The PDK used here is IHP SG13G2 with a modified .lib file: the timing, capacitance and power values were changed, while the .lef, .gds and wire RC files are unchanged. All results below are for the modified .lib, and differ from what the original PDK gives.

==> src/rtl/matrix_result_streamer_if.sv <==
`default_nettype none
// ============================================================================
// Module   : matrix_result_streamer_if
// Brief    : Matrix-capture and element-stream handshake bundle.
// Revision : 1.0
// ============================================================================
interface matrix_result_streamer_if #(
    parameter int ROWS   = 3,
    parameter int COLS   = 3,
    parameter int ELEM_W = 10
);
    localparam int MAT_W = ROWS * COLS * ELEM_W;

    logic              in_valid;
    logic              in_ready;
    logic [MAT_W-1:0]  in_data;
    logic              out_valid;
    logic              out_ready;
    logic [ELEM_W-1:0] out_data;
    logic [3:0]        out_row;
    logic [3:0]        out_col;
    logic              out_last;
    logic              busy;

    modport master (
        output in_valid, in_data, out_ready,
        input  in_ready, out_valid, out_data, out_row, out_col, out_last, busy
    );

    modport slave (
        input  in_valid, in_data, out_ready,
        output in_ready, out_valid, out_data, out_row, out_col, out_last, busy
    );
endinterface
`default_nettype wire

==> src/rtl/matrix_result_streamer.sv <==
`default_nettype none
// ============================================================================
// Module   : matrix_result_streamer
// Brief    : Captures a packed ROWSxCOLS matrix and streams it row-major.
// Revision : 1.0
// ============================================================================
module matrix_result_streamer #(
    parameter int ROWS   = 3,
    parameter int COLS   = 3,
    parameter int ELEM_W = 10
) (
    input  wire logic               clk,
    input  wire logic               rst,
    matrix_result_streamer_if.slave bus
);
    localparam int         MAT_W      = ROWS * COLS * ELEM_W;
    localparam logic [3:0] c_last_row = 4'(ROWS - 1);
    localparam logic [3:0] c_last_col = 4'(COLS - 1);

    typedef enum logic [0:0] {
        S_IDLE   = 1'b0,
        S_STREAM = 1'b1
    } state_t;

    state_t           r_state;
    state_t           w_state_nxt;
    logic             r_in_en;
    logic [MAT_W-1:0] r_shift;
    logic [3:0]       r_row;
    logic [3:0]       r_col;
    logic             w_in_ready;
    logic             w_out_valid;
    logic             w_at_last;
    logic             w_in_fire;
    logic             w_out_fire;

    assign w_at_last  = (r_row == c_last_row) && (r_col == c_last_col);
    assign w_in_fire  = bus.in_valid && w_in_ready;
    assign w_out_fire = w_out_valid && bus.out_ready;

    always_ff @(posedge clk) begin
        if (rst) begin
            r_state <= S_IDLE;
        end else begin
            r_state <= w_state_nxt;
        end
    end

    // in_ready depends on state and the post-reset enable only, never on out_ready
    always_comb begin
        w_state_nxt = r_state;
        w_in_ready  = 1'b0;
        w_out_valid = 1'b0;
        case (r_state)
            S_IDLE: begin
                w_in_ready = r_in_en;
                if (bus.in_valid && r_in_en) begin
                    w_state_nxt = S_STREAM;
                end
            end
            S_STREAM: begin
                w_out_valid = 1'b1;
                if (bus.out_ready && w_at_last) begin
                    w_state_nxt = S_IDLE;
                end
            end
            default: w_state_nxt = S_IDLE;
        endcase
    end

    always_ff @(posedge clk) begin
        if (rst) begin
            r_in_en <= 1'b0;
            r_shift <= '0;
            r_row   <= 4'd0;
            r_col   <= 4'd0;
        end else begin
            r_in_en <= 1'b1;
            if (w_in_fire) begin
                r_shift <= bus.in_data;
                r_row   <= 4'd0;
                r_col   <= 4'd0;
            end else if (w_out_fire) begin
                // zero fill keeps out_data at 0 once the matrix is drained
                r_shift <= r_shift << ELEM_W;
                if (w_at_last) begin
                    r_row <= 4'd0;
                    r_col <= 4'd0;
                end else if (r_col == c_last_col) begin
                    r_col <= 4'd0;
                    r_row <= r_row + 4'd1;
                end else begin
                    r_col <= r_col + 4'd1;
                end
            end
        end
    end

    assign bus.in_ready  = w_in_ready;
    assign bus.out_valid = w_out_valid;
    assign bus.out_data  = r_shift[MAT_W-1 -: ELEM_W];
    assign bus.out_row   = r_row;
    assign bus.out_col   = r_col;
    assign bus.out_last  = w_out_valid && w_at_last;
    assign bus.busy      = (r_state == S_STREAM);

endmodule
`default_nettype wire
==> src/flat_wrapper.sv <==
// flat-port wrapper written by rule: the top's interface ports become plain ports
module matrix_result_streamer_flat 
#(
    parameter int ROWS   = 3,
    parameter int COLS   = 3,
    parameter int ELEM_W = 10
)
  (clk, rst, bus_in_valid, bus_in_data, bus_out_ready, bus_in_ready, bus_out_valid, bus_out_data, bus_out_row, bus_out_col, bus_out_last, bus_busy);
  matrix_result_streamer_if #(.ROWS(ROWS), .COLS(COLS), .ELEM_W(ELEM_W)) bus_i ();
  input  wire logic clk;
  input  wire logic rst;
  input wire logic [$bits(bus_i.in_valid)-1:0] bus_in_valid;
  input wire logic [$bits(bus_i.in_data)-1:0] bus_in_data;
  input wire logic [$bits(bus_i.out_ready)-1:0] bus_out_ready;
  output wire logic [$bits(bus_i.in_ready)-1:0] bus_in_ready;
  output wire logic [$bits(bus_i.out_valid)-1:0] bus_out_valid;
  output wire logic [$bits(bus_i.out_data)-1:0] bus_out_data;
  output wire logic [$bits(bus_i.out_row)-1:0] bus_out_row;
  output wire logic [$bits(bus_i.out_col)-1:0] bus_out_col;
  output wire logic [$bits(bus_i.out_last)-1:0] bus_out_last;
  output wire logic [$bits(bus_i.busy)-1:0] bus_busy;
  assign bus_i.in_valid = bus_in_valid;
  assign bus_i.in_data = bus_in_data;
  assign bus_i.out_ready = bus_out_ready;
  assign bus_in_ready = bus_i.in_ready;
  assign bus_out_valid = bus_i.out_valid;
  assign bus_out_data = bus_i.out_data;
  assign bus_out_row = bus_i.out_row;
  assign bus_out_col = bus_i.out_col;
  assign bus_out_last = bus_i.out_last;
  assign bus_busy = bus_i.busy;
  matrix_result_streamer #(.ROWS(ROWS), .COLS(COLS), .ELEM_W(ELEM_W)) u_core (.clk(clk), .rst(rst), .bus(bus_i));
endmodule
==> config.mk <==
export PLATFORM = ihp-sg13g2
export DESIGN_NAME = matrix_result_streamer_flat
export DESIGN_NICKNAME = d
export VERILOG_FILES = /design/src/rtl/matrix_result_streamer_if.sv /design/src/rtl/matrix_result_streamer.sv /design/src/flat_wrapper.sv
export SDC_FILE = /design/constraint.sdc
export NUM_CORES = 1
export LEC_CHECK = 0
export BUFFER_PORTS_ARGS = -buffer_cell sg13g2_buf_2
export CAP_MARGIN = 25
export CORE_MARGIN = 17
export CORE_UTILIZATION = 45
export DETAILED_ROUTE_END_ITERATION = 8
export LIB_FILES = /design/modified/sg13g2_stdcell_typ_1p20V_25C.lib
export PLACE_DENSITY = 0.71
export SKIP_CTS_REPAIR_TIMING = 1
export SYNTH_ARGS = -nofsm -noshare
export SYNTH_HDL_FRONTEND = slang
export SYNTH_SLANG_ARGS = --single-unit
==> constraint.sdc <==
create_clock -name clk -period 0.98 [get_ports clk]
set_input_delay 0.098 -clock clk [delete_from_list [all_inputs] [get_ports clk]]
set_output_delay 0.098 -clock clk [all_outputs]
set_load 0.05 [all_outputs]
==> ihp-sg13g2_excerpts/config.mk <==
# Some lines of ihp-sg13g2/config.mk
# A value set with ?= is a default, which the design's own settings replace.
export DONT_USE_CELLS += \
sg13g2_lgcp_1 \
sg13g2_sighold \
sg13g2_slgcp_1 \
sg13g2_dfrbp_2
export MIN_ROUTING_LAYER    ?= Metal2
export MAX_ROUTING_LAYER    ?= Metal5
==> ihp-sg13g2_excerpts/tech.lef <==
# Some lines of ihp-sg13g2/lef/sg13g2_tech.lef
LAYER Metal2
  TYPE ROUTING ;
  DIRECTION VERTICAL ;
  PITCH 0.48 ;
  WIDTH 0.20 ;
END Metal2
LAYER Metal3
  TYPE ROUTING ;
  DIRECTION HORIZONTAL ;
  PITCH 0.42 ;
  WIDTH 0.20 ;
END Metal3
LAYER Metal4
  TYPE ROUTING ;
  DIRECTION VERTICAL ;
  PITCH 0.48 ;
  WIDTH 0.20 ;
END Metal4
LAYER Metal5
  TYPE ROUTING ;
  DIRECTION HORIZONTAL ;
  PITCH 0.42 ;
  WIDTH 0.20 ;
END Metal5
# Some lines of ihp-sg13g2/lef/sg13g2_stdcell.lef
SITE CoreSite
  CLASS CORE ;
  SIZE 0.48 BY 3.78 ;
END CoreSite
==> ihp-sg13g2_excerpts/setRC.tcl <==
# Some lines of ihp-sg13g2/setRC.tcl
# kohm/um and pF/um, for estimates until the routed wires are extracted.
set_layer_rc -layer Metal2 -resistance 2.53519E-03 -capacitance 1.69121E-04
set_layer_rc -layer Metal3 -resistance 1.54329E-03 -capacitance 1.82832E-04
set_layer_rc -layer Metal4 -resistance 6.31424E-04 -capacitance 1.66454E-04
set_layer_rc -layer Metal5 -resistance 6.84051E-04 -capacitance 8.57431E-05
set_wire_rc -signal -resistance 2.07259E-03 -capacitance 1.73072E-04
set_wire_rc -clock -resistance 2.48603E-03 -capacitance 1.44812E-04
==> ihp-sg13g2_excerpts/modified/cells.lib <==
/* Modified .lib (not the original IHP SG13G2 values) */
/* Excerpt of the modified library that the flow read. It holds, for a selection of cell families,
   the type with the most total area after synthesis of run 1. It also covers part of the worst
   setup path after layout of run 1. Some of that path's arcs have their delay table, with only the
   index points near the path's slews and loads. Further tables are examples, with their first few
   index points only. Everything else is left out. */
/* /design/modified/sg13g2_stdcell_typ_1p20V_25C.lib (modified) */
library (sg13g2_stdcell_typ_1p20V_25C) {
  delay_model : table_lookup;
  capacitive_load_unit (1,pf);
  leakage_power_unit : "1pW";
  time_unit : "1ns";
  voltage_unit : "1V";
  input_threshold_pct_fall : 50;
  input_threshold_pct_rise : 50;
  nom_voltage : 1.2;
  output_threshold_pct_fall : 50;
  output_threshold_pct_rise : 50;
  slew_lower_threshold_pct_fall : 20;
  slew_lower_threshold_pct_rise : 20;
  slew_upper_threshold_pct_fall : 80;
  slew_upper_threshold_pct_rise : 80;
  power_lut_template (POWER_7x7ds1) {
    variable_1 : input_transition_time;
    variable_2 : total_output_net_capacitance;
  }
  lu_table_template (TIMING_DELAY_7x7ds1) {
    variable_1 : input_net_transition;
    variable_2 : total_output_net_capacitance;
  }
  power_lut_template (passive_POWER_7x1ds1) {
    variable_1 : input_transition_time;
  }
  cell (sg13g2_a221oi_1) {
    area : 14.5152;
    cell_leakage_power : 118.392;
    pin (Y) {
      direction : "output";
      function : "!((A1*A2)+(B1*B2)+C1)";
      max_capacitance : 0.3;
      timing () {
        related_pin : "A1";
        timing_sense : negative_unate;
        timing_type : combinational;
        cell_rise (TIMING_DELAY_7x7ds1) {
          index_1 ("0.0186, 0.0966, 0.174");
          index_2 ("0.001, 0.0234");
          values ( \
            "0.133487, 0.384188", \
            "0.168921, 0.42225", \
            "0.193514, 0.450941" \
          );
        }
      }
      internal_power () {
        related_pin : "C1";
        rise_power (POWER_7x7ds1) {
          index_1 ("0.0186, 0.0966");
          index_2 ("0.001, 0.0234, 0.039");
          values ( \
            "0.00519788, 0.00563369, 0.00563514", \
            "0.00499803, 0.00530037, 0.0053486" \
          );
        }
      }
    }
    pin (A1) {
      direction : "input";
      capacitance : 0.00353019;
      rise_capacitance : 0.00350009;
      fall_capacitance : 0.0035603;
    }
    pin (A2) {
      direction : "input";
      capacitance : 0.00357294;
      rise_capacitance : 0.0036304;
      fall_capacitance : 0.00351549;
    }
    pin (B1) {
      direction : "input";
      capacitance : 0.00348019;
      rise_capacitance : 0.00347029;
      fall_capacitance : 0.00349009;
    }
    pin (B2) {
      direction : "input";
      capacitance : 0.0035945;
      rise_capacitance : 0.00367145;
      fall_capacitance : 0.00351757;
    }
    pin (C1) {
      direction : "input";
      capacitance : 0.00339852;
      rise_capacitance : 0.00349071;
      fall_capacitance : 0.00330633;
    }
  }
  cell (sg13g2_and2_1) {
    area : 9.072;
    cell_leakage_power : 121.097;
    pin (X) {
      direction : "output";
      function : "(A*B)";
      max_capacitance : 0.3;
      timing () {
        related_pin : "A";
        timing_sense : positive_unate;
        timing_type : combinational;
        cell_rise (TIMING_DELAY_7x7ds1) {
          index_1 ("0.0186, 0.0966, 0.174");
          index_2 ("0.001, 0.0234");
          values ( \
            "0.0563529, 0.11482", \
            "0.0837141, 0.143008", \
            "0.101669, 0.161666" \
          );
        }
      }
      internal_power () {
        related_pin : "B";
        rise_power (POWER_7x7ds1) {
          index_1 ("0.0186, 0.0966, 0.174");
          index_2 ("0.001, 0.0234, 0.039");
          values ( \
            "0.009615, 0.0101102, 0.0101131", \
            "0.00931165, 0.00975496, 0.00987349", \
            "0.00925639, 0.00962593, 0.0096687" \
          );
        }
      }
    }
    pin (A) {
      direction : "input";
      capacitance : 0.00302565;
      rise_capacitance : 0.0030278;
      fall_capacitance : 0.00302348;
    }
    pin (B) {
      direction : "input";
      capacitance : 0.00301798;
      rise_capacitance : 0.0030815;
      fall_capacitance : 0.00295446;
    }
  }
  cell (sg13g2_buf_1) {
    area : 7.2576;
    pin (X) {
      direction : "output";
      function : "A";
      max_capacitance : 0.3;
      timing () {
        related_pin : "A";
        timing_sense : positive_unate;
        timing_type : combinational;
        cell_fall (TIMING_DELAY_7x7ds1) {
          index_1 ("0.0186, 0.0966, 0.174");
          index_2 ("0.001, 0.0234, 0.039");
          values ( \
            "0.0521713, 0.106812, 0.141346", \
            "0.0846265, 0.140715, 0.175314", \
            "0.104367, 0.161829, 0.196537" \
          );
        }
      }
    }
    pin (A) {
      direction : "input";
      capacitance : 0.00287451;
      rise_capacitance : 0.00291177;
      fall_capacitance : 0.00283724;
    }
  }
  cell (sg13g2_buf_2) {
    area : 9.072;
    cell_leakage_power : 208.777;
    pin (X) {
      direction : "output";
      function : "A";
      max_capacitance : 0.6;
    }
    pin (A) {
      direction : "input";
      capacitance : 0.00332646;
      rise_capacitance : 0.00338201;
      fall_capacitance : 0.00327091;
    }
  }
  cell (sg13g2_dfrbpq_1) {
    area : 48.9888;
    cell_leakage_power : 321.625;
    pin (Q) {
      direction : "output";
      function : "IQ";
      max_capacitance : 0.3;
    }
    pin (CLK) {
      direction : "input";
      capacitance : 0.00321283;
      rise_capacitance : 0.00344445;
      fall_capacitance : 0.00294261;
      internal_power () {
        rise_power (passive_POWER_7x1ds1) {
          index_1 ("0.0186, 0.0966, 0.174");
          values ( \
            "0.0107154, 0.0103407, 0.0103663" \
          );
        }
      }
    }
    pin (D) {
      direction : "input";
      capacitance : 0.00164676;
      rise_capacitance : 0.00163505;
      fall_capacitance : 0.00165848;
    }
    pin (RESET_B) {
      direction : "input";
      capacitance : 0.00590053;
      rise_capacitance : 0.00591204;
      fall_capacitance : 0.00589092;
    }
    ff (IQ,IQN) {
      clear : "RESET_B'";
      clocked_on : "CLK";
      next_state : "D";
    }
  }
  cell (sg13g2_dfrbpq_2) {
    area : 50.8032;
    pin (Q) {
      direction : "output";
      function : "IQ";
      max_capacitance : 0.6;
      timing () {
        related_pin : "CLK";
        timing_sense : non_unate;
        timing_type : rising_edge;
        cell_rise (TIMING_DELAY_7x7ds1) {
          index_1 ("0.0186, 0.0966");
          index_2 ("0.001, 0.0468");
          values ( \
            "0.217723, 0.311019", \
            "0.266536, 0.359821" \
          );
        }
      }
    }
    pin (CLK) {
      direction : "input";
      capacitance : 0.00322371;
      rise_capacitance : 0.00345572;
      fall_capacitance : 0.00295302;
    }
    pin (D) {
      direction : "input";
      capacitance : 0.001651;
      rise_capacitance : 0.00163946;
      fall_capacitance : 0.00166256;
    }
    pin (RESET_B) {
      direction : "input";
      capacitance : 0.00595164;
      rise_capacitance : 0.00596365;
      fall_capacitance : 0.00594162;
    }
    ff (IQ,IQN) {
      clear : "RESET_B'";
      clocked_on : "CLK";
      next_state : "D";
    }
  }
  cell (sg13g2_inv_1) {
    area : 5.4432;
    cell_leakage_power : 74.3438;
    pin (Y) {
      direction : "output";
      function : "!(A)";
      max_capacitance : 0.3;
      timing () {
        related_pin : "A";
        timing_sense : negative_unate;
        timing_type : combinational;
        cell_rise (TIMING_DELAY_7x7ds1) {
          index_1 ("0.0186, 0.0966, 0.174");
          index_2 ("0.001, 0.0234, 0.039");
          values ( \
            "0.0164518, 0.0679175, 0.10251", \
            "0.0318667, 0.101903, 0.137874", \
            "0.0395674, 0.128824, 0.16899" \
          );
        }
      }
    }
    pin (A) {
      direction : "input";
      capacitance : 0.00352696;
      rise_capacitance : 0.00359062;
      fall_capacitance : 0.00346332;
    }
  }
  cell (sg13g2_mux2_1) {
    area : 18.144;
    cell_leakage_power : 261.119;
    pin (X) {
      direction : "output";
      function : "(!S*A0)+(S*A1)";
      max_capacitance : 0.3;
      timing () {
        related_pin : "A0";
        timing_sense : positive_unate;
        timing_type : combinational;
        cell_rise (TIMING_DELAY_7x7ds1) {
          index_1 ("0.0186, 0.0966");
          index_2 ("0.001, 0.0234");
          values ( \
            "0.0583219, 0.110455", \
            "0.0845385, 0.136917" \
          );
        }
      }
    }
    pin (A0) {
      direction : "input";
      capacitance : 0.00319763;
      rise_capacitance : 0.00324646;
      fall_capacitance : 0.00314879;
    }
    pin (A1) {
      direction : "input";
      capacitance : 0.0033173;
      rise_capacitance : 0.00336594;
      fall_capacitance : 0.00326867;
    }
    pin (S) {
      direction : "input";
      capacitance : 0.00580786;
      rise_capacitance : 0.00586108;
      fall_capacitance : 0.00575463;
    }
  }
  cell (sg13g2_nand2_1) {
    area : 7.2576;
    cell_leakage_power : 82.8705;
    pin (Y) {
      direction : "output";
      function : "!(A*B)";
      max_capacitance : 0.3;
    }
    pin (A) {
      direction : "input";
      capacitance : 0.0026262;
      rise_capacitance : 0.00266415;
      fall_capacitance : 0.00258824;
    }
    pin (B) {
      direction : "input";
      capacitance : 0.00271009;
      rise_capacitance : 0.00281739;
      fall_capacitance : 0.00260278;
    }
  }
  cell (sg13g2_nand4_1) {
    area : 10.8864;
    pin (Y) {
      direction : "output";
      function : "!(A*B*C*D)";
      max_capacitance : 0.3;
      timing () {
        related_pin : "C";
        timing_sense : negative_unate;
        timing_type : combinational;
        cell_fall (TIMING_DELAY_7x7ds1) {
          index_1 ("0.0186, 0.0966");
          index_2 ("0.001, 0.0234");
          values ( \
            "0.0728545, 0.236545", \
            "0.0964528, 0.264134" \
          );
        }
      }
    }
    pin (A) {
      direction : "input";
      capacitance : 0.00261264;
      rise_capacitance : 0.00264125;
      fall_capacitance : 0.00258402;
    }
    pin (B) {
      direction : "input";
      capacitance : 0.00273941;
      rise_capacitance : 0.00282735;
      fall_capacitance : 0.00265146;
    }
    pin (C) {
      direction : "input";
      capacitance : 0.00275645;
      rise_capacitance : 0.00285596;
      fall_capacitance : 0.00265695;
    }
    pin (D) {
      direction : "input";
      capacitance : 0.0027294;
      rise_capacitance : 0.00284036;
      fall_capacitance : 0.00261845;
    }
  }
  cell (sg13g2_nor2_2) {
    area : 10.8864;
    pin (Y) {
      direction : "output";
      function : "!(A+B)";
      max_capacitance : 0.3;
      timing () {
        related_pin : "B";
        timing_sense : negative_unate;
        timing_type : combinational;
        cell_rise (TIMING_DELAY_7x7ds1) {
          index_1 ("0.0186, 0.0966");
          index_2 ("0.001, 0.0234");
          values ( \
            "0.03572, 0.114215", \
            "0.0593226, 0.153228" \
          );
        }
      }
    }
    pin (A) {
      direction : "input";
      capacitance : 0.00522299;
      rise_capacitance : 0.00518184;
      fall_capacitance : 0.00526414;
    }
    pin (B) {
      direction : "input";
      capacitance : 0.00504389;
      rise_capacitance : 0.00517601;
      fall_capacitance : 0.00491176;
    }
  }
  cell (sg13g2_nor3_1) {
    area : 9.072;
    cell_leakage_power : 58.0013;
    pin (Y) {
      direction : "output";
      function : "!(A+B+C)";
      max_capacitance : 0.3;
    }
    pin (A) {
      direction : "input";
      capacitance : 0.00270988;
      rise_capacitance : 0.00267312;
      fall_capacitance : 0.00274664;
    }
    pin (B) {
      direction : "input";
      capacitance : 0.00272003;
      rise_capacitance : 0.00271139;
      fall_capacitance : 0.00272869;
    }
    pin (C) {
      direction : "input";
      capacitance : 0.00260888;
      rise_capacitance : 0.00267856;
      fall_capacitance : 0.00253921;
    }
  }
  cell (sg13g2_o21ai_1) {
    area : 9.072;
    cell_leakage_power : 113.976;
    pin (Y) {
      direction : "output";
      function : "!((A1+A2)*B1)";
      max_capacitance : 0.3;
      timing () {
        related_pin : "A1";
        timing_sense : negative_unate;
        timing_type : combinational;
        cell_rise (TIMING_DELAY_7x7ds1) {
          index_1 ("0.0186, 0.0966");
          index_2 ("0.001, 0.0234, 0.039");
          values ( \
            "0.0661731, 0.221391, 0.327674", \
            "0.0943948, 0.253472, 0.360035" \
          );
        }
      }
    }
    pin (A1) {
      direction : "input";
      capacitance : 0.00333783;
      rise_capacitance : 0.00342954;
      fall_capacitance : 0.00324613;
    }
    pin (A2) {
      direction : "input";
      capacitance : 0.00330719;
      rise_capacitance : 0.00349226;
      fall_capacitance : 0.00312212;
    }
    pin (B1) {
      direction : "input";
      capacitance : 0.00317753;
      rise_capacitance : 0.00326662;
      fall_capacitance : 0.00308844;
    }
  }
  cell (sg13g2_tiehi) {
    area : 7.2576;
    cell_leakage_power : 38.9043;
    pin (L_HI) {
      direction : "output";
      function : "1";
    }
  }
  cell (sg13g2_xor2_1) {
    area : 14.5152;
    cell_leakage_power : 181.121;
    pin (X) {
      direction : "output";
      function : "(A^B)";
      max_capacitance : 0.3;
      timing () {
        related_pin : "A";
        timing_sense : non_unate;
        timing_type : combinational;
        cell_rise (TIMING_DELAY_7x7ds1) {
          index_1 ("0.0186, 0.0966");
          index_2 ("0.001, 0.0234, 0.039");
          values ( \
            "0.0557899, 0.181134, 0.266981", \
            "0.0829726, 0.212579, 0.298706" \
          );
        }
      }
    }
    pin (A) {
      direction : "input";
      capacitance : 0.00563036;
      rise_capacitance : 0.00569738;
      fall_capacitance : 0.00556334;
    }
    pin (B) {
      direction : "input";
      capacitance : 0.0050329;
      rise_capacitance : 0.00511243;
      fall_capacitance : 0.00495336;
    }
  }
}
(results with the modified .lib)
======== The excerpt's cells in the synthesized netlist of run 1 ========
instances and area
  library cell                   number  area of all instances (µm²)
  dfrbpq_1                       100     4898.9
  a221oi_1                       69      1001.5
  and2_1                         73      662.3
  nor3_1                         70      635.0
  buf_2                          30      272.2
  buf_1                          28      203.2
  nand2_1                        22      159.7
  nand4_1                        5       54.4
  xor2_1                         3       43.5
  o21ai_1                        4       36.3
  inv_1                          4       21.8
  mux2_1                         1       18.1
  nor2_2                         1       10.9
  tiehi                          1       7.3
  types not in the excerpt (13)  147     1369.5
  total                          558     9394.5

======== Slew, load and delay along the final worst setup path of run 1 ========
With extracted wires. A load is pins plus wire; the timer also models wire resistance, so a delay can differ from the table's value at that load.
start of the path
  kind .................................... reg-to-output
  clock arrival at the launching flip-flop .. 0.3331 ns
arc by arc
  library cell  pins    transitions  input wire delay (ns)  input transition (ns)  output load (pF)  arc delay (ns)  arrival at the output (ns)
  dfrbpq_2      CLK->Q  rise->rise   0.0000                 0.0320                 0.0067            0.2376          0.5707
  nor2b_2       B_N->Y  rise->rise   0.0000                 0.0378                 0.0124            0.1400          0.7107
  nand4_1       C->Y    rise->fall   0.0001                 0.0822                 0.0134            0.1846          0.8955
  buf_1         A->X    fall->fall   0.0002                 0.1662                 0.0093            0.1236          1.0193
  nor2_2        B->Y    fall->rise   0.0002                 0.0412                 0.0121            0.0837          1.1031
  buf_8         A->X    rise->rise   0.0001                 0.0786                 0.0533            0.1041          1.2073
end of the path
  arrival time ............................ 1.2084 ns
  data required time ...................... 0.8820 ns
  path slack .............................. -0.3264 ns

(results with the modified .lib)
==> results.md, run 1 <==
- Overflow left after global routing: 0
- Pwr dens: 862 mW/mm2
- Tapcells: 0
- Post-synthesis compound-gate area fraction: 14.8%
- Highest clock rate: 765 MHz
- Final HPWL DP: roughly 17 mm
- Clock power share: 41.4%
- R2R Path Start: u_core.r_in_en$_DFF_P_
- Initial Utilization: 46.6%
- Hold_ws: -8.47 ps
- Switch share: 17.3%
- Max-fanout violation count: 1
- Status: complete, but fails checks
- Post-place instance area: 0.0119 mm2
- Die H: approximately 180 um
- Area share of xor/xnor cells in the synthesized design: 0.618%
- Final hold vios: 1
- Clock Path Buffers: 2
- CP Class: register to output port
- Sequential share of power: 43.6%
- Synthesis Warnings: 1
- Synthesis-to-finish area growth: 63.2%
- WP data required: approximately 900 ps
- Area share of the largest cell type after synthesis: a little over half
- Largest net degree at the start of global routing: 17
- Most frequent cells in the layout: buf_2, tiehi, dfrbpq_1
- CP max FO: 3
- First-pass GRT wire length: roughly 34 mm
- Max-cap violations: 0
- Arrival time worst endpoint: 1210 ps
- Net switching power: roughly 0.0023 W
- WL/cell: 25.4 um
- Worst-skew pair later-pin latency: 330 ps
- Setup violators final: 101
- Chip Width: 178 um
- Seq cells post-synth: 100
- Relative slew slack: between 90% and 100%
- Clock skew: 6.66 ps
- Fin worst setup slack: -326 ps
- Diode count: 0
- CTS tree: done
- CTS Sinks: 100
- Worst hold start: bus_in_data[13]
- Drt drc: 0
- Hold Crit Class: input pin to register
- Total power: 0.0132 W
- Max-slew violation count: 0
- Tcrit/Tclk final: 133%
- Synth area leader: dfrbpq_1
- Ratio of cells with drive above 1 in the final layout: 31.9%
- CTS root buffer: buf_8
- Iteration-0 DRC Markers: 422
- Std-Cell Rows: 37
- Routed Antenna Nets: 0
- Sequential share of the synthesized area: between 50% and 60%
- Critical Path End Type: output port
- Cell variety after synth: 27
- Filler cell count: 796
- Nets: 1021
- IR drop worst, VDD: 31400 uV
- Multi-input gate area: 0.00398 mm2
- Total track usage: under 10%
- Pint: 0.0109 W
- Multiplexer share of the synthesized area: 0.193%
- Die Footprint: 0.0319 mm2
- Synth area leaders: dfrbpq_1, a221oi_1, and2_1
- Worst Setup SP: u_core.bus.out_col[1]$_SDFFE_PP0P_
- H-tree lvl count: 4
- Initial antenna violation count: 0
- Fin crit period: 1310 ps
- CTS clock-pin slew for the worst setup and hold paths: 30 ps
- Tightest Pin Transition: 249 ps
- RSZ-0062 raised after global routing: yes
- Leakage: 385 nW
- RD Place Congestion: around 0.52
- Mapped Cells: 558
- CTS Buf Count: 17
- Post-Route WL: ~24 mm
- Number of port buffers: 115
- Vias in the first global route: 5097
- Post-synthesis simple-gate area fraction: approximately a quarter
- Comb power frac: 14.9%
- Leading cell type in the layout, fill and taps excluded: buf_2
- Largest family of logic cells by synthesized area: simple AND/OR/NAND/NOR gates
- Finished Cell Area: ~0.015 mm2
- Io pins: between 100 and 150
- Register area: 0.00491 mm2
- Synthesized area: 0.00939 mm2
- Mean Syn Cell Area: ~17 um2
- Crit start category: register
- Routed vias/inst: 5.64
- DRT Pass-1 Iters: 4
- Failing checks: negative hold slack, max-fanout violations, negative setup slack
- Vias: 5306
- Core Box Area: 0.0201 mm2
through the flow:
| step | utilization [%] | hold WS, ps | setup TNS [ps] | instances | setup WS (ps) |
|---|---|---|---|---|---|
| 3_5_place_dp | 59.2 | 300 | -11350 | 818 | -203 |
| 2_1_floorplan | - | 183 | -10860 | 657 | -138 |
| 5_1_grt | 76.1 | 2.26 | -22470 | 940 | -428 |
| 4_1_cts | 63.5 | -48.2 | -14800 | 850 | -338 |
| 3_3_place_gp | 59.2 | 294 | -8010 | 818 | -133 |
| 6_report | 76.1 | -8.47 | -16400 | 940 | -326 |
critical path, cell delays in order (launching register included):
cell	delay [ps]
dfrbpq_2	240
nor2b_2	140
nand4_1	180
buf_1	120
nor2_2	80
buf_8	100
path summary, 6_finish.rpt:
check	slack, ps	to	depth (start not counted)
setup / recovery	-330	bus_out_last	5
hold / removal	-8	u_core.r_shift[13]$_SDFFE_PP0P_	3
setup reg to reg	-250	u_core.r_shift[53]$_SDFFE_PP0P_	6
hold reg to reg	390	u_core.r_shift[79]$_SDFFE_PP0P_	2
cell families after synthesis:
family / Yosys count
DFF: 100
AOI/OAI and AO/OA: 110
and+or+nand+nor: 268
buffers and inverters: 74
xor gates and xnor gates: 4
muxes: 1
other: 1
routing by layer:
| metal | part of all wire [%] | up-vias | global-route usage (%) | routed length [um] |
|---|---|---|---|---|
| Metal2 | 58 | 2407 | 24.9 | 13900 |
| Metal1 | - | 2739 | - | - |
| Metal4 | 3.9 | 0 | 0.0565 | 922 |
| Metal3 | 38 | 160 | 13.2 | 9080 |
| Metal5 | 0 | - | 0 | 0 |
power by group through the flow:
stage | sequential [W] | combinational [W] | clock, W
floorplan | 0.00578 | 0.000750 | 0
global placement | 0.00581 | 0.00125 | 0
detailed placement | 0.00582 | 0.00127 | 0
CTS | 0.00577 | 0.00128 | 0.00553
global route | 0.00578 | 0.00209 | 0.00570
finish | 0.00577 | 0.00197 | 0.00548
area by class of cell:
type / instances / share of cell area [%]
clock buffer: 32 / 5.74
sequential: 100 / 32.0
timing repair buffer: 321 / 31.4
multi-input combinational: 383 / 26.0
tie: 100 / 4.73
inverter: 4 / 0.142
flip-flops by register name, summed over array words and instances (netlist names):
name	flops
u_core.r_in_en	1
u_core.bus.out_row	4
u_core.r_shift	90
u_core.bus.busy	1
u_core.bus.out_col	4
synthesized netlist by cell type:
master / n
a21oi_1: 26
a221oi_1: 69
a22oi_1: 11
and2_1: 73
and2_2: 1
and3_1: 1
buf_1: 28
buf_2: 30
buf_4: 6
buf_8: 6
dfrbpq_1: 100
inv_1: 4
mux2_1: 1
nand2_1: 22
nand2_2: 1
nand3_1: 13
nand3b_1: 3
nand4_1: 5
nor2_1: 74
nor2_2: 1
nor2b_1: 2
nor2b_2: 2
nor3_1: 70
o21ai_1: 4
tiehi: 1
xnor2_1: 1
xor2_1: 3
No activity file was read; power rests on OpenSTA's default activity.
==> run 2: changes to the inputs <==
--- a/config.mk
+++ b/config.mk
@@ -12,6 +12,7 @@
 export DETAILED_ROUTE_END_ITERATION = 8
 export LIB_FILES = /design/modified/sg13g2_stdcell_typ_1p20V_25C.lib
 export PLACE_DENSITY = 0.71
+export SETUP_SLACK_MARGIN = 0.15
 export SKIP_CTS_REPAIR_TIMING = 1
 export SYNTH_ARGS = -nofsm -noshare
 export SYNTH_HDL_FRONTEND = slang
(results with the modified .lib)
==> run 2 against run 1 <==
  * Die area did not move
  * Cell count rose by 1.6%
  * Sequential share of layout area fell by 0.64 points
  * Core utilization rose by 1.9 points
  * Critical path depth rose by 1
  * Via count rose by 5.7%
  * Setup slack got worse by 66 ps
  * Largest cell class is now non-clock buffers
  * The flow still finishes with violations (negative hold slack, max-fanout violations, negative setup slack)
  * Highest routed layer unchanged
  * Clock power rose by 0.7%
  * Hold slack barely moved
  * Register-to-register slack got worse by 140 ps
  * Global-route usage did not move
  * Clock skew rose by 2.2 ps
==> results.md, run 2 (synthesis gave the netlist of run 1 again) <==
- Tightest Pin Transition: about 280 ps
- CTS tree: done
- Max-slew violation count: 0
- Cell count after placement: 818
- Clock skew: just under 9 ps
- WL/cell: between 20 and 30 um
- Most frequent cells in the layout: buf_2, tiehi, dfrbpq_1
- Final core utilization: 78.0%
- Nets: 1036
- Final hold vios: 1
- R2R Setup Slk: -390 ps
- R2R Path Start: u_core.r_in_en$_DFF_P_
- Tcrit/Tclk final: 140%
- Io pins: 116
- Chip Width: 178 um
- Ratio of cells with drive above 1 in the final layout: 32.9%
- Highest clock rate: 729 MHz
- CTS Sinks: 100
- CP Class: register to register
- Drt drc: 0
- Critical Path End Type: register
- Post-Route WL: 25.8 mm
- WP data required: roughly 1100 ps
- Number of port buffers: 115
- Iteration-0 DRC Markers: about 460
- Pint: 0.0110 W
- RR Endpoint: u_core.r_shift[82]$_SDFFE_PP0P_
- Net switching power: roughly 0.0024 W
- Sequential share of power: 43.3%
- Worst hold start: bus_in_data[13]
- Crit start category: register
- Pwr dens: about 850 mW/mm2
- Max-fanout violation count: 1
- Routed Antenna Nets: 0
- Die Footprint: 0.0319 mm2
- Vias in the first global route: 5097
- CTS Buf Count: 17
- Failing checks: negative hold slack, max-fanout violations, negative setup slack
- Cell Count, Final, Fillers Out: between 900 and 1000
- Hold_ws: -8.92 ps
- CP max FO: 8
- Initial Utilization: 46.6%
- Relative slew slack: 89.0%
- Leading cell type in the layout, fill and taps excluded: buf_2
- Total track usage: a little under a tenth
- Arrival time worst endpoint: 1460 ps
- Overflow left after global routing: 0
- Vias: 5609
- Leakage: 385 nW
- Std-Cell Rows: 37
- Hold Crit Class: input pin to register
- Clock Path Buffers: 2
- Reg2Reg Depth: 6
- Register area: 0.00493 mm2
- RSZ-0062 raised after global routing: yes
- DRT Pass-1 Iters: 5
- Clock power share: 41.3%
- Max-cap violations: 0
- Routed vias/inst: 5.87
- CTS root buffer: buf_8
- Setup violators final: 102
- Switch share: 17.7%
- RD Place Congestion: 0.515
- Tapcells: 0
- Diode count: 0
- Comb power frac: 15.4%
- Status: complete, but fails checks
- Initial antenna violation count: 0
- Hold Path Stages: 3
- Filler cell count: 749
- H-tree lvl count: 4
- Core Box Area: 0.0201 mm2
- Synthesis-to-finish area growth: 67.3%
- Worst Hold Path EP: u_core.r_shift[13]$_SDFFE_PP0P_
- IR drop worst, VDD: 33500 uV
- Worst-skew pair later-pin latency: 330 ps
- First-pass GRT wire length: 33.5 mm
- Largest net degree at the start of global routing: 17
- Die H: 178 um
- Fin crit period: 1370 ps
- Multi-input gate area: 0.00398 mm2
- CTS clock-pin slew for the worst setup and hold paths: 30 ps
- Fin worst setup slack: -392 ps
- Final HPWL DP: roughly 17 mm
- Max reg flops: 90
- Biggest register: u_core.r_shift
-- run 2: cell types whose count changed in the layout (fill, tap and decap cells not counted), sizes merged --
| cell | previous run | this run |
|---|---|---|
| buf | 290 | 304 |
| dlygate4sd3 | 63 | 64 |
-- run 2: how the worst max path moves through the flow --
stage / startpoint / end / slack [ps] / depth (start not counted)
5_1_grt: u_core.r_in_en$_DFF_P_ / u_core.r_shift[82]$_SDFFE_PP0P_ / -470 / 6
4_1_cts: u_core.bus.out_row[1]$_SDFFE_PP0P_ / bus_out_last / -340 / 5
3_5_place_dp: u_core.bus.busy$_SDFF_PP0_ / u_core.r_shift[17]$_SDFFE_PP0P_ / -200 / 6
2_1_floorplan: u_core.bus.busy$_SDFF_PP0_ / u_core.r_shift[51]$_SDFFE_PP0P_ / -140 / 7
3_3_place_gp: u_core.bus.busy$_SDFF_PP0_ / u_core.r_shift[32]$_SDFFE_PP0P_ / -130 / 7
6_report: u_core.r_in_en$_DFF_P_ / u_core.r_shift[82]$_SDFFE_PP0P_ / -390 / 6
-- run 2: layout make-up --
cell class / count / area share [%]
tie: 100 / 4.62
sequential: 100 / 31.4
multi-input combinational: 383 / 25.3
inverter: 4 / 0.139
clock buffer: 32 / 5.60
timing repair buffer: 336 / 32.9
-- run 2: worst max-delay path, stage by stage (launching register included) --
cell and delay [ps]:
dfrbpq_1 250, nor2b_2 210, buf_8 130, buf_16 80
buf_8 80, a221oi_1 100, nor3_1 280
-- run 2: per-layer routing --
metal / track usage, % / up-vias / share of wire (%) / wire length [um]
Metal4: 0.0565 / 0 / 5.9 / 1510
Metal5: 0 / - / 0 / 0
Metal2: 24.9 / 2586 / 58 / 14900
Metal1: - / 2775 / - / -
Metal3: 13.2 / 248 / 36 / 9380
-- run 2: stage by stage --
step	cell area (um2)	hold WS, ps	TNS (ps)	setup slack, ps	power, W
after detailed placement	11900	300	-11350	-203	0.00709
after CTS	12800	-48.2	-14800	-338	0.0126
after floorplan	10200	183	-10860	-138	0.00653
after global routing	15700	4.19	-25810	-465	0.0137
final	15700	-8.92	-18700	-392	0.0134
after global placement	11900	294	-8010	-133	0.00706
-- run 2: power by group through the flow --
stage | clock (W) | sequential [W] | combinational (W)
floorplan | 0 | 0.00578 | 0.000750
global placement | 0 | 0.00581 | 0.00125
detailed placement | 0 | 0.00582 | 0.00127
CTS | 0.00553 | 0.00577 | 0.00128
global route | 0.00573 | 0.00580 | 0.00218
finish | 0.00552 | 0.00579 | 0.00207
